<file path="src/rtl/lsu_stage.sv">
// Single-outstanding load/store stage: IDLE -> ISSUE -> (CAPTURE) -> RESP.
// Optional feature macro LSU_MISALIGN_TRAP_EN: trap misaligned half/word accesses instead of aligning them down.

module lsu_stage (
  input  logic        clk,
  input  logic        rst,
  input  logic        req_valid,
  output logic        req_ready,
  input  logic        req_we,
  input  logic [2:0]  req_funct3,
  input  logic [31:0] req_addr,
  input  logic [31:0] req_wdata,
  output logic [3:0]  mem_w_en,
  output logic [31:0] mem_addr,
  output logic [31:0] mem_din,
  input  logic [31:0] mem_dout,
  output logic        rsp_valid,
  input  logic        rsp_ready,
  output logic [31:0] rsp_rdata,
  output logic        rsp_err
);

  typedef enum logic [1:0] {
    IDLE    = 2'd0,
    ISSUE   = 2'd1,
    CAPTURE = 2'd2,
    RESP    = 2'd3
  } state_e;

  localparam logic [1:0] SZ_BYTE = 2'b00;
  localparam logic [1:0] SZ_HALF = 2'b01;

  state_e      state_q, state_d;
  logic        we_q, we_d;
  logic [2:0]  funct3_q, funct3_d;
  logic [31:0] addr_q, addr_d;
  logic [31:0] wdata_q, wdata_d;
  logic [31:0] rdata_q, rdata_d;
  logic        err_q, err_d;

  // ---------------------------------------------------------------------------
  // Request decode (on the incoming request, used only when accepting in IDLE)
  // ---------------------------------------------------------------------------
  logic        req_legal;
  logic        req_reject;
  logic [31:0] req_eff_addr;

  always_comb begin
    if (req_we) begin
      req_legal = (req_funct3 == 3'b000) || (req_funct3 == 3'b001) || (req_funct3 == 3'b010);
    end else begin
      req_legal = (req_funct3 != 3'b011) && (req_funct3 != 3'b110) && (req_funct3 != 3'b111);
    end
  end

`ifdef LSU_MISALIGN_TRAP_EN
  logic req_misaligned;

  always_comb begin
    unique case (req_funct3[1:0])
      SZ_BYTE: req_misaligned = 1'b0;
      SZ_HALF: req_misaligned = req_addr[0];
      default: req_misaligned = |req_addr[1:0];
    endcase
  end

  assign req_reject   = !req_legal || req_misaligned;
  assign req_eff_addr = req_addr;
`else
  assign req_reject = !req_legal;

  // Misaligned halfword/word accesses are silently aligned down to their natural boundary.
  always_comb begin
    req_eff_addr = req_addr;
    unique case (req_funct3[1:0])
      SZ_BYTE: req_eff_addr = req_addr;
      SZ_HALF: req_eff_addr[0] = 1'b0;
      default: req_eff_addr[1:0] = 2'b00;
    endcase
  end
`endif

  // ---------------------------------------------------------------------------
  // Lane steering for the registered access
  // ---------------------------------------------------------------------------
  logic [1:0]  lane_off;
  logic [3:0]  lane_mask;
  logic [31:0] byte_mask;
  logic [31:0] store_data;
  logic [31:0] load_shifted;
  logic [31:0] load_data;

  assign lane_off = addr_q[1:0];

  always_comb begin
    unique case (funct3_q[1:0])
      SZ_BYTE: lane_mask = 4'b0001 << lane_off;
      SZ_HALF: lane_mask = 4'b0011 << {lane_off[1], 1'b0};
      default: lane_mask = 4'b1111;
    endcase
  end

  assign byte_mask  = {{8{lane_mask[3]}}, {8{lane_mask[2]}}, {8{lane_mask[1]}}, {8{lane_mask[0]}}};
  assign store_data = (wdata_q << {lane_off, 3'b000}) & byte_mask;

  // funct3[2] set means zero-extend (LBU/LHU).
  assign load_shifted = mem_dout >> {lane_off, 3'b000};

  always_comb begin
    unique case (funct3_q[1:0])
      SZ_BYTE: load_data = {{24{~funct3_q[2] & load_shifted[7]}}, load_shifted[7:0]};
      SZ_HALF: load_data = {{16{~funct3_q[2] & load_shifted[15]}}, load_shifted[15:0]};
      default: load_data = mem_dout;
    endcase
  end

  // ---------------------------------------------------------------------------
  // FSM next state and outputs
  // ---------------------------------------------------------------------------
  // NOTE: every signal written here gets a default first, so no path can infer a latch.
  always_comb begin
    state_d  = state_q;
    we_d     = we_q;
    funct3_d = funct3_q;
    addr_d   = addr_q;
    wdata_d  = wdata_q;
    rdata_d  = rdata_q;
    err_d    = err_q;

    req_ready = 1'b0;
    mem_w_en  = 4'b0000;
    mem_addr  = 32'h0;
    mem_din   = 32'h0;
    rsp_valid = 1'b0;
    rsp_rdata = rdata_q;
    rsp_err   = err_q;

    unique case (state_q)
      IDLE: begin
        req_ready = 1'b1;
        if (req_valid) begin
          we_d     = req_we;
          funct3_d = req_funct3;
          addr_d   = req_eff_addr;
          wdata_d  = req_wdata;
          rdata_d  = 32'h0;
          err_d    = req_reject;
          state_d  = req_reject ? RESP : ISSUE;
        end
      end

      ISSUE: begin
        mem_addr = {addr_q[31:2], 2'b00};
        if (we_q) begin
          mem_w_en = lane_mask;
          mem_din  = store_data;
          state_d  = RESP;
        end else begin
          state_d  = CAPTURE;
        end
      end

      CAPTURE: begin
        rdata_d = load_data;
        state_d = RESP;
      end

      RESP: begin
        rsp_valid = 1'b1;
        if (rsp_ready) begin
          state_d = IDLE;
        end
      end

      default: state_d = IDLE;
    endcase
  end

  // NOTE: state registers use non-blocking assignments; reset is synchronous and clears every field.
  always_ff @(posedge clk) begin
    if (rst) begin
      state_q  <= IDLE;
      we_q     <= 1'b0;
      funct3_q <= 3'b000;
      addr_q   <= 32'h0;
      wdata_q  <= 32'h0;
      rdata_q  <= 32'h0;
      err_q    <= 1'b0;
    end else begin
      state_q  <= state_d;
      we_q     <= we_d;
      funct3_q <= funct3_d;
      addr_q   <= addr_d;
      wdata_q  <= wdata_d;
      rdata_q  <= rdata_d;
      err_q    <= err_d;
    end
  end

endmodule

</file>
<file path="config.mk">
export PLATFORM = asap7
export DESIGN_NAME = lsu_stage
export DESIGN_NICKNAME = d
export VERILOG_FILES = /design/src/rtl/lsu_stage.sv
export SDC_FILE = /design/constraint.sdc
export NUM_CORES = 1
export LEC_CHECK = 0
export ABC_CLOCK_PERIOD_IN_PS = 220
export BUFFER_PORTS_ARGS = -buffer_cell BUFx2_ASAP7_75t_R
export CAP_MARGIN = 10
export CORE_AREA = 1 1 15.4 14.2
export CORNER = BC
export CTS_CLUSTER_DIAMETER = 8
export DETAILED_ROUTE_END_ITERATION = 8
export DIE_AREA = 0 0 16.4 15.2
export HOLD_SLACK_MARGIN = 6.0
export PLACE_DENSITY_LB_ADDON = 0.3
export SKIP_LAST_GASP = 1
export SYNTH_ARGS = -nofsm -noshare
export SYNTH_HDL_FRONTEND = slang
export SYNTH_SLANG_ARGS = --single-unit
</file>
<file path="constraint.sdc">
# times in ps, capacitances in fF
create_clock -name clk -period 220 [get_ports clk]
set_input_delay 0 -clock clk [delete_from_list [all_inputs] [get_ports clk]]
set_output_delay 0 -clock clk [all_outputs]
set_load 5 [all_outputs]
</file>
==> results of run 1 <==
[worst max path at each step]
stage / startpoint / to / slack, ps
6_report: addr_q[0]$_SDFFE_PP0P_ / mem_din[11] / 2
5_1_grt: addr_q[0]$_SDFFE_PP0P_ / mem_din[11] / -6
4_1_cts: addr_q[1]$_SDFFE_PP0P_ / rsp_rdata[25]$_SDFFE_PP0P_ / -2
3_5_place_dp: addr_q[1]$_SDFFE_PP0P_ / rsp_rdata[19]$_SDFFE_PP0P_ / 15
3_3_place_gp: addr_q[1]$_SDFFE_PP0P_ / rsp_rdata[18]$_SDFFE_PP0P_ / 17
2_1_floorplan: addr_q[0]$_SDFFE_PP0P_ / rsp_rdata[20]$_SDFFE_PP0P_ / 3
[metrics by stage]
step	setup WS, ps	area [µm²]	hold WS, ps	power (mW)
2_1_floorplan	2.89	87.5	11.1	1.37
3_3_place_gp	17.1	102	22.3	1.47
3_5_place_dp	15.3	102	22.5	1.47
4_1_cts	-1.70	121	-25.1	1.95
5_1_grt	-6.19	136	6.27	2.10
6_report	1.91	136	8.12	2.05
[registers in the layout, indices dropped and copies added (netlist names)]
name / count
rsp_rdata: 32
rsp_err: 1
we_q: 1
addr_q: 32
funct3_q: 3
state_q: 2
wdata_q: 32
[kinds of logic (layout without fill, tap and decap cells)]
logic type | after synthesis | count (layout)
flip-flops | 103 | 103
buffers and inverters | 158 | 727
AND/OR/NAND/NOR | 220 | 220
other | 1 | 2
AO/OA/AOI/OAI | 242 | 244
[synth_stat cells]
cell type | number | area [µm²]
OA211x2_ASAP7_75t_R | 113 | 13.2
DFFHQNx1_ASAP7_75t_R | 103 | 30.0
INVx1_ASAP7_75t_R | 88 | 3.85
NAND2x1_ASAP7_75t_R | 72 | 6.30
BUFx2_ASAP7_75t_R | 63 | 4.59
NOR2x1_ASAP7_75t_R | 58 | 5.07
OR2x2_ASAP7_75t_R | 45 | 3.94
AO21x1_ASAP7_75t_R | 32 | 2.80
AND2x2_ASAP7_75t_R | 29 | 2.54
OA21x2_ASAP7_75t_R | 29 | 2.96
OAI21x1_ASAP7_75t_R | 21 | 2.45
AOI221x1_ASAP7_75t_R | 16 | 3.27
AO22x1_ASAP7_75t_R | 14 | 1.84
AO32x1_ASAP7_75t_R | 9 | 1.05
AND3x1_ASAP7_75t_R | 6 | 0.525
AOI21x1_ASAP7_75t_R | 6 | 0.700
OR3x1_ASAP7_75t_R | 6 | 0.525
BUFx6f_ASAP7_75t_R | 4 | 0.583
OR4x1_ASAP7_75t_R | 3 | 0.306
AND4x1_ASAP7_75t_R | 1 | 0.102
AOI211x1_ASAP7_75t_R | 1 | 0.175
BUFx12f_ASAP7_75t_R | 1 | 0.262
INVx4_ASAP7_75t_R | 1 | 0.0875
INVx5_ASAP7_75t_R | 1 | 0.102
OA31x2_ASAP7_75t_R | 1 | 0.219
TIELOx1_ASAP7_75t_R | 1 | 0.0437
[routing by layer]
layer  part of all wire, %  up-vias  wire length, µm  global-route usage [%]
M4                      13      134              368                    5.21
M7                       0        -                0                       0
M1                       -     3593                -                       -
M6                       0        0                0                       0
M5                     4.3        0              119                    3.21
M3                      50      737             1380                    23.3
M2                      33     4790              902                    25.2
[cell type report]
type,count,area (µm²)
inverters,90,4.07
fillers,870,50.1
multi-input cells,464,48.4
clock inverters,6,0.744
flip-flops and latches,103,30.1
tie cells,2,0.0875
clock buffers,10,0.991
well taps,96,2.80
repair buffers,621,48.9
[worst max-delay path: stages (launching register included)]
cell and delay, ps:
DFFHQNx2_ASAP7_75t_R 45, BUFx6f_ASAP7_75t_R 19, BUFx16f_ASAP7_75t_R 17, AND3x1_ASAP7_75t_R 12, OR3x2_ASAP7_75t_R 38, NOR2x1_ASAP7_75t_R 14
BUFx3_ASAP7_75t_R 19
[timing repair]
item / CTS / global route
setup endpoints to repair: 51 / 62
pin swaps: 5 / 8
setup buffers: 10 / 10
endpoints found under the hold margin: 103 / 102
cloned: 4 / 5
hold buffers: 203 / 164
resized for setup: 29 / 57
[power groups by stage]
stage / Combinational, mW / Sequential, mW / Clock (mW)
2_1_floorplan: 0.495 / 0.874 / 0
3_3_place_gp: 0.587 / 0.885 / 0
3_5_place_dp: 0.589 / 0.884 / 0
4_1_cts: 0.705 / 0.856 / 0.387
5_1_grt: 0.836 / 0.861 / 0.406
6_report: 0.809 / 0.857 / 0.387
==> impl_metrics.ini, run 1 <==
[status]
run_status = complete, no violations

[flow_run]
max_cap_viol_count = 0

[synth]
ys_types = 26
largest_family_of_logic_cells_by_synthesized_area = compound AO/OA/AOI/OAI gates
synth-compound-area-share_pct = 32.7
synthXorXnorAreaFrac_pct = 0
seq_area_frac_synth_pct = 34.3
synth_fa_ha_area_share_pct = 0
netlist_area_um2 = 87.5
synthSimpleGateAreaFrac_pct = 22.1
synth_area_per_cell_um2 = 0.121
ys_ff_latch = 103
number_of_warnings_printed_during_yosys_synthesis = 1
synthesis.instances = 724

[worst_hold_path]
timing.hold.worst_path_depth = 5
worstHoldStart = req_valid
worst_hold_path_type = input pin to register
hold_end = rsp_err$_SDFFE_PP0P_

[sta]
setup_violations = 0
setup_tns_ps = 0
timing.clock.skew_ps = 3.86
report.final.hold_viol_count = 0
fmax_ghz = 4.59
timing.final.max_slew_violations = 0
period_minus_slack_ps = 218
worst_slew_pin_slew_ps = 84.7
slew_headroom_pct = 73.5
final_min_period_over_clock_period_pct = 99.1
unrepaired_setup_endpoints_after_global_routing = yes

[pwr]
p_sw_share_pct = 33.6
pwr-share-seq_pct = 41.8
intPower_mw = 1.36
net-switching-power_mw = 0.689
power_per_cell_area_mw_per_mm2 = 15100
cellLeakagePower_nw = 90.8
clock_power_share_pct = 18.9
power.combinational.fraction_pct = 39.4
vdd_drop_max_mv = 5.98

[route]
post_drt_wl_per_cell_um = 1.99
antenna_violating_nets_post_route = 0
drt_pre_antenna_iters = 4
routed-via-count = 9254
drc_errors_left = 0
routed_wirelength_mm = 2.77
drt_first_iter_violations = 231
viasPerCell = 6.65

[cells_and_area]
mostFrequentLayoutCells = BUFx2_ASAP7_75t_R (541), OA211x2_ASAP7_75t_R (113), DFFHQNx1_ASAP7_75t_R (100)
layout-drive-gt1-share_pct = 66.9
nets = 1395
postLayoutCoreUtil_pct = 73.1
leading_cell_type_in_the_layout_fill_and_taps_excluded = BUFx2_ASAP7_75t_R
instances_no_fill = 1392
area_growth_syn_to_layout_pct = 55.6
diodes = 0

[global_routing]
overall_routing_resource_usage_pct = 11.7
first_global_vias = 7750
grt.overflow.total = 0
grt_max_degree = 52
grt_pass1_wl_mm = 3.75

[floorplan]
floorplan.initialDensity_pct = 47.0
design.portCount = 207
fp.dieW_um = 16.4
fp.dieArea_um2 = 249
rows = 48
die_height_um = 15.2
coreArea_um2 = 186

[setup_path]
timing.critical_path.arrival_ps = 218
regToRegStartpoint = addr_q[1]$_SDFFE_PP0P_
rrSetupSlack_ps = 3
timing_worst_setup_path_type = register to primary output
required_ps = 220
endpoint_of_the_worst_register_to_register_path = rsp_rdata[24]$_SDFFE_PP0P_
crit_path_end_kind = primary output
ff2ff_path_depth = 8
cp-start-kind = register
cp_max_fo = 8

[cts]
cts-root-buf = BUFx4_ASAP7_75t_R
tritoncts_clock_tree = done
tritoncts_num_sinks = 103
cts_made_buffers = 9
cts_htree_levels = 3
worst_skew_pair_latency_ps = 51
clk_pin_slew_ps = 23
cts.path.max_buffers = 2

[placed_design]
portBuffers = 204
dp.cells = 981
hpwlAfterDp_mm = 1.59
globalplace.congestion = 0.623
Power figures use the tool's default switching activity.
==> run 2: changes to the inputs <==
CELL_PAD_IN_SITES_DETAIL_PLACEMENT = 0   (was not set)
CELL_PAD_IN_SITES_GLOBAL_PLACEMENT = 1   (was not set)
CORE_AREA = 1 1 17.6 16.1   (was 1 1 15.4 14.2)
DIE_AREA = 0 0 18.6 17.1   (was 0 0 16.4 15.2)
SLEW_MARGIN = 20   (was not set)
==> impl_metrics.ini, run 2 (same netlist as run 1, synthesis figures left out) <==
[pwr]
power.combinational.fraction_pct = 36.5
pwr-share-seq_pct = 39.7
vdd_drop_max_mv = 6.94
clock_power_share_pct = 23.8
p_sw_share_pct = 31.6
cellLeakagePower_nw = 88.7
intPower_mw = 1.48
power_per_cell_area_mw_per_mm2 = 15900
net-switching-power_mw = 0.682
post_layout_total_power_mw = 2.16

[cells_and_area]
finalInstanceArea_um2 = 135
layout-drive-gt1-share_pct = 67.0
leading_cell_type_in_the_layout_fill_and_taps_excluded = BUFx2_ASAP7_75t_R
nets = 1384
area_growth_syn_to_layout_pct = 54.8
mostFrequentLayoutCells = BUFx2_ASAP7_75t_R (542), OA211x2_ASAP7_75t_R (113), DFFHQNx1_ASAP7_75t_R (100)
diodes = 0
n_fill_cell = 1327
postLayoutCoreUtil_pct = 55.2

[sta]
setup_violations = 0
final_min_period_over_clock_period_pct = 98.5
period_minus_slack_ps = 217
report.final.hold_viol_count = 0
timing.final.max_slew_violations = 0
fmax_ghz = 4.61
unrepaired_setup_endpoints_after_global_routing = yes
timing.clock.skew_ps = 2.66
slew_headroom_pct = 64.7
worst_slew_pin_slew_ps = 113

[global_routing]
globalRoutem4Util_pct = 4.79
grt_use_m2_pct = 21.6
grt.overflow.total = 0
grt_pass1_wl_mm = 3.83
first_global_vias = 7491
grt.busiest_layer = M2
grt_max_degree = 54
overall_routing_resource_usage_pct = 9.33
m3_capacity_usage_during_global_routing_pct = 17.3

[placed_design]
portBuffers = 204
dpl-instance-area_um2 = 103
globalplace.congestion = 0.556
hpwlAfterDp_mm = 1.72

[route]
routed-via-count = 9000
drt_first_iter_violations = 145
routed_wirelength_mm = 2.72
antenna_violating_nets_post_route = 0
post_drt_wl_per_cell_um = 1.95
viasPerCell = 6.45
drt_pre_antenna_iters = 4
drc_errors_left = 0

[cts]
cts_made_buffers = 9
tritoncts_num_sinks = 103
cts.path.max_buffers = 2
tritoncts_clock_tree = done
cts_htree_levels = 3
clk_pin_slew_ps = 25
cts-root-buf = BUFx4_ASAP7_75t_R
worst_skew_pair_latency_ps = 50

[floorplan]
coreArea_um2 = 245
fp.dieW_um = 18.6
design.portCount = 207
fp.dieArea_um2 = 318
floorplan.initialDensity_pct = 35.7
rows = 55
die_height_um = 17.1

[status]
run_status = complete, no violations

[setup_path]
required_ps = 258
timing_worst_setup_path_type = register to register
timing.critical_path.arrival_ps = 255
crit_path_end_kind = register
cp_max_fo = 16
cp-start-kind = register

[flow_run]
max_cap_viol_count = 0

[worst_hold_path]
worst_hold_path_type = input pin to register
run 2: cell count changes in the layout (fill, tap and decap cells not counted), moves of 2 or more:
cell / before / now
AOI21x1_ASAP7_75t_R: 8 / 6
BUFx12f_ASAP7_75t_R: 4 / 2
BUFx6f_ASAP7_75t_R: 21 / 14
AO21x1_ASAP7_75t_R: 30 / 26
BUFx24_ASAP7_75t_R: 0 / 2
BUFx8_ASAP7_75t_R: 0 / 2
BUFx10_ASAP7_75t_R: 2 / 0
AO21x2_ASAP7_75t_R: 2 / 6
INVx5_ASAP7_75t_R: 3 / 1
INVx3_ASAP7_75t_R: 3 / 1
run 2: power groups by stage:
stage	clock network, mW	logic (mW)	registers [mW]
floorplan	0	0.495	0.874
global placement	0	0.593	0.884
detailed placement	0	0.592	0.884
CTS	0.523	0.706	0.855
global route	0.540	0.819	0.861
finish	0.514	0.789	0.857
run 2: area by class of cell:
type / instances / area (µm²) / share of cell area (%)
clock buffers: 13 / 1.98 / 1.46
clock inverters: 3 / 0.539 / 0.398
inverters: 90 / 4.05 / 2.99
multi-input cells: 462 / 48.2 / 35.6
flip-flops and latches: 103 / 30.1 / 22.2
well taps: 110 / 3.21 / 2.37
tie cells: 2 / 0.0875 / 0.0646
repair buffers: 612 / 47.3 / 34.9
run 2: final timing paths:
kind                         startpoint                         end  slack, ps  cells past startpoint
max              addr_q[1]$_SDFFE_PP0P_  rsp_rdata[25]$_SDFFE_PP0P_          3                      6
min                         mem_dout[9]   rsp_rdata[9]$_SDFFE_PP0P_          8                      5
max reg2reg      addr_q[1]$_SDFFE_PP0P_  rsp_rdata[25]$_SDFFE_PP0P_          3                      6
min reg2reg  rsp_rdata[15]$_SDFFE_PP0P_  rsp_rdata[15]$_SDFFE_PP0P_         48                      2
run 2: per-layer routing:
metal	vias up	wire length [µm]
M3	579	1270
M1	3567	-
M7	-	0
M5	0	87
M4	122	317
M6	0	0
M2	4732	1040
run 2: timing repair:
action,in CTS,in global routing
hold endpoints to repair,103,102
cloned,3,0
gates resized for setup,26,43
hold buffers,208,160
setup endpoints to repair,53,43
pin swaps,3,13
setup buffers,8,7
run 2: critical path, stage by stage (launching register included):
cell and delay (ps):
DFFHQNx2_ASAP7_75t_R 50, BUFx6f_ASAP7_75t_R 17, NAND2x1_ASAP7_75t_R 8, OA211x2_ASAP7_75t_R 27, OR4x1_ASAP7_75t_R 29, OA211x2_ASAP7_75t_R 51, AOI221x1_ASAP7_75t_R 18
run 2: through the flow:
stage	setup WS [ps]	setup TNS, ps	instances	hold slack [ps]
6_report	3.30	0	1395	8.28
5_1_grt	-6.27	-111	1395	6.08
3_5_place_dp	19.5	0	994	22.5
3_3_place_gp	20.8	0	994	22.3
4_1_cts	-1.70	-8.59	1228	-25.4
2_1_floorplan	2.89	0	725	11.1
==> run 3: changes to the inputs <==
ABC_CLOCK_PERIOD_IN_PS = 275   (was 220)
CORE_AREA = 1 1 16.2 14.9   (was 1 1 17.6 16.1)
DIE_AREA = 0 0 17.2 15.9   (was 0 0 18.6 17.1)
clock period = 275 ps   (was 220 ps; I/O delays follow)
==> impl_metrics.ini, run 3 (same netlist as run 1, synthesis figures left out) <==
[status]
run_status = complete, no violations

[route]
drt_pre_antenna_iters = 4
antenna_violating_nets_post_route = 0
m4_wirelength_um = 283
routed-via-count = 8878
routed_length_on_m3_mm = 1.25
routed_wirelength_mm = 2.60
post_drt_wl_per_cell_um = 1.89
viasPerCell = 6.44
m2Wirelength_um = 967
drt_first_iter_violations = 135
drc_errors_left = 0

[placed_design]
hpwlAfterDp_mm = 1.61
globalplace.congestion = 0.570
portBuffers = 204
dp.cells = 981

[floorplan]
coreArea_um2 = 209
die_height_um = 15.9
fp.dieArea_um2 = 273
rows = 51
fp.dieW_um = 17.2
design.portCount = 207
floorplan.initialDensity_pct = 41.9

[cts]
cts_post_setup_buffers_inserted = 0
tritoncts_clock_tree = done
clk_pin_slew_ps = 25
cts.path.max_buffers = 2
cts_htree_levels = 3
tritoncts_num_sinks = 103
cts_made_buffers = 9
cts-root-buf = BUFx4_ASAP7_75t_R
worst_skew_pair_latency_ps = 51

[setup_path]
timing_worst_setup_path_type = register to primary output
required_ps = 275
crit_path_end_kind = primary output
cp_max_fo = 8
cp-start-kind = register
timing.critical_path.arrival_ps = 261

[cells_and_area]
area_growth_syn_to_layout_pct = 50.6
n_fill_cell = 1160
mostFrequentLayoutCells = BUFx2_ASAP7_75t_R (585), OA211x2_ASAP7_75t_R (113), DFFHQNx1_ASAP7_75t_R (102)
instances_no_fill = 1378
leading_cell_type_in_the_layout_fill_and_taps_excluded = BUFx2_ASAP7_75t_R
nets = 1375
diodes = 0
layout-drive-gt1-share_pct = 65.8

[global_routing]
grt_pass1_wl_mm = 3.68
overall_routing_resource_usage_pct = 10.4
first_global_vias = 7638
grt.overflow.total = 0
grt_max_degree = 63

[sta]
setup_tns_ps = 0
worst_slew_pin_slew_ps = 135
period_minus_slack_ps = 261
final_min_period_over_clock_period_pct = 94.8
timing.final.max_slew_violations = 0
fmax_ghz = 3.84
hold-worst-slack_ps = 7.54
setup_violations = 0
report.final.hold_viol_count = 0
timing.clock.skew_ps = 3.78
slew_headroom_pct = 57.8
unrepaired_setup_endpoints_after_global_routing = no

[pwr]
power_per_cell_area_mw_per_mm2 = 12600
vdd_drop_max_mv = 5.45
cellLeakagePower_nw = 81.9

[worst_hold_path]
worst_hold_path_type = input pin to register

[flow_run]
max_cap_viol_count = 0
-- run 3: cell types whose count changed in the layout (fill, tap and decap cells not counted), sizes merged --
cell  before  now
INV       92   95
BUF      625  613
-- run 3: where the power goes --
part	total [mW]	leakage (nW)	internal (mW)	switching, mW
clock network	0.358	1.53	0.127	0.231
registers	0.687	16.8	0.640	0.0469
logic	0.617	63.6	0.335	0.282
-- run 3: timing repair --
action                                 CTS  global route
resized for setup                        0             0
setup endpoints to repair                0             0
endpoints found under the hold margin  103           102
hold buffers                           204           177
-- run 3: worst max-delay path, stage by stage (launching register included) --
cell and delay, ps:
DFFHQNx1_ASAP7_75t_R 53, INVx1_ASAP7_75t_R 21, OR3x1_ASAP7_75t_R 43, OR3x1_ASAP7_75t_R 53
NOR2x1_ASAP7_75t_R 13, BUFx2_ASAP7_75t_R 22
-- run 3: final timing paths --
path / to / cells past startpoint / slack (ps) / from
setup / recovery: mem_din[6] / 5 / 14 / state_q[1]$_SDFFE_PP0P_
hold / removal: rsp_rdata[6]$_SDFFE_PP0P_ / 5 / 8 / mem_dout[6]
setup reg to reg: rsp_rdata[0]$_SDFFE_PP0P_ / 7 / 46 / state_q[1]$_SDFFE_PP0P_
hold reg to reg: rsp_rdata[15]$_SDFFE_PP0P_ / 2 / 48 / rsp_rdata[15]$_SDFFE_PP0P_
-- run 3: stage by stage --
step	worst slack, ps	power [mW]	instance area [µm²]	utilization, %
after global placement	69.0	1.18	102	48.8
after global routing	3.54	1.71	132	63.1
after CTS	12.7	1.60	119	56.9
after detailed placement	67.4	1.18	102	48.8
final	14.3	1.66	132	63.1
after floorplan	57.9	1.10	87.5	-
-- run 3: area by class of cell --
type                            count  area (µm²)  share of cell area [%]
Timing Repair Buffer              603        44.5                    33.8
Tie cell                            2      0.0875                  0.0664
Inverter                           90        4.04                    3.07
Sequential cell                   103        30.0                    22.8
Clock inverter                      6       0.948                   0.719
Tap cell                          102        2.97                    2.26
Clock buffer                       10        1.15                   0.874
Multi-Input combinational cell    462        48.0                    36.4
-- run 3: layer usage --
metal  global-route usage (%)  part of all wire, %  up-vias
M1                          -                    -     3549
M2                       23.5                   37     4637
M3                       20.0                   48      571
M4                       4.35                   11      121
M5                       2.97                  4.0        0
M6                          0                    0        0
M7                          0                    0        -
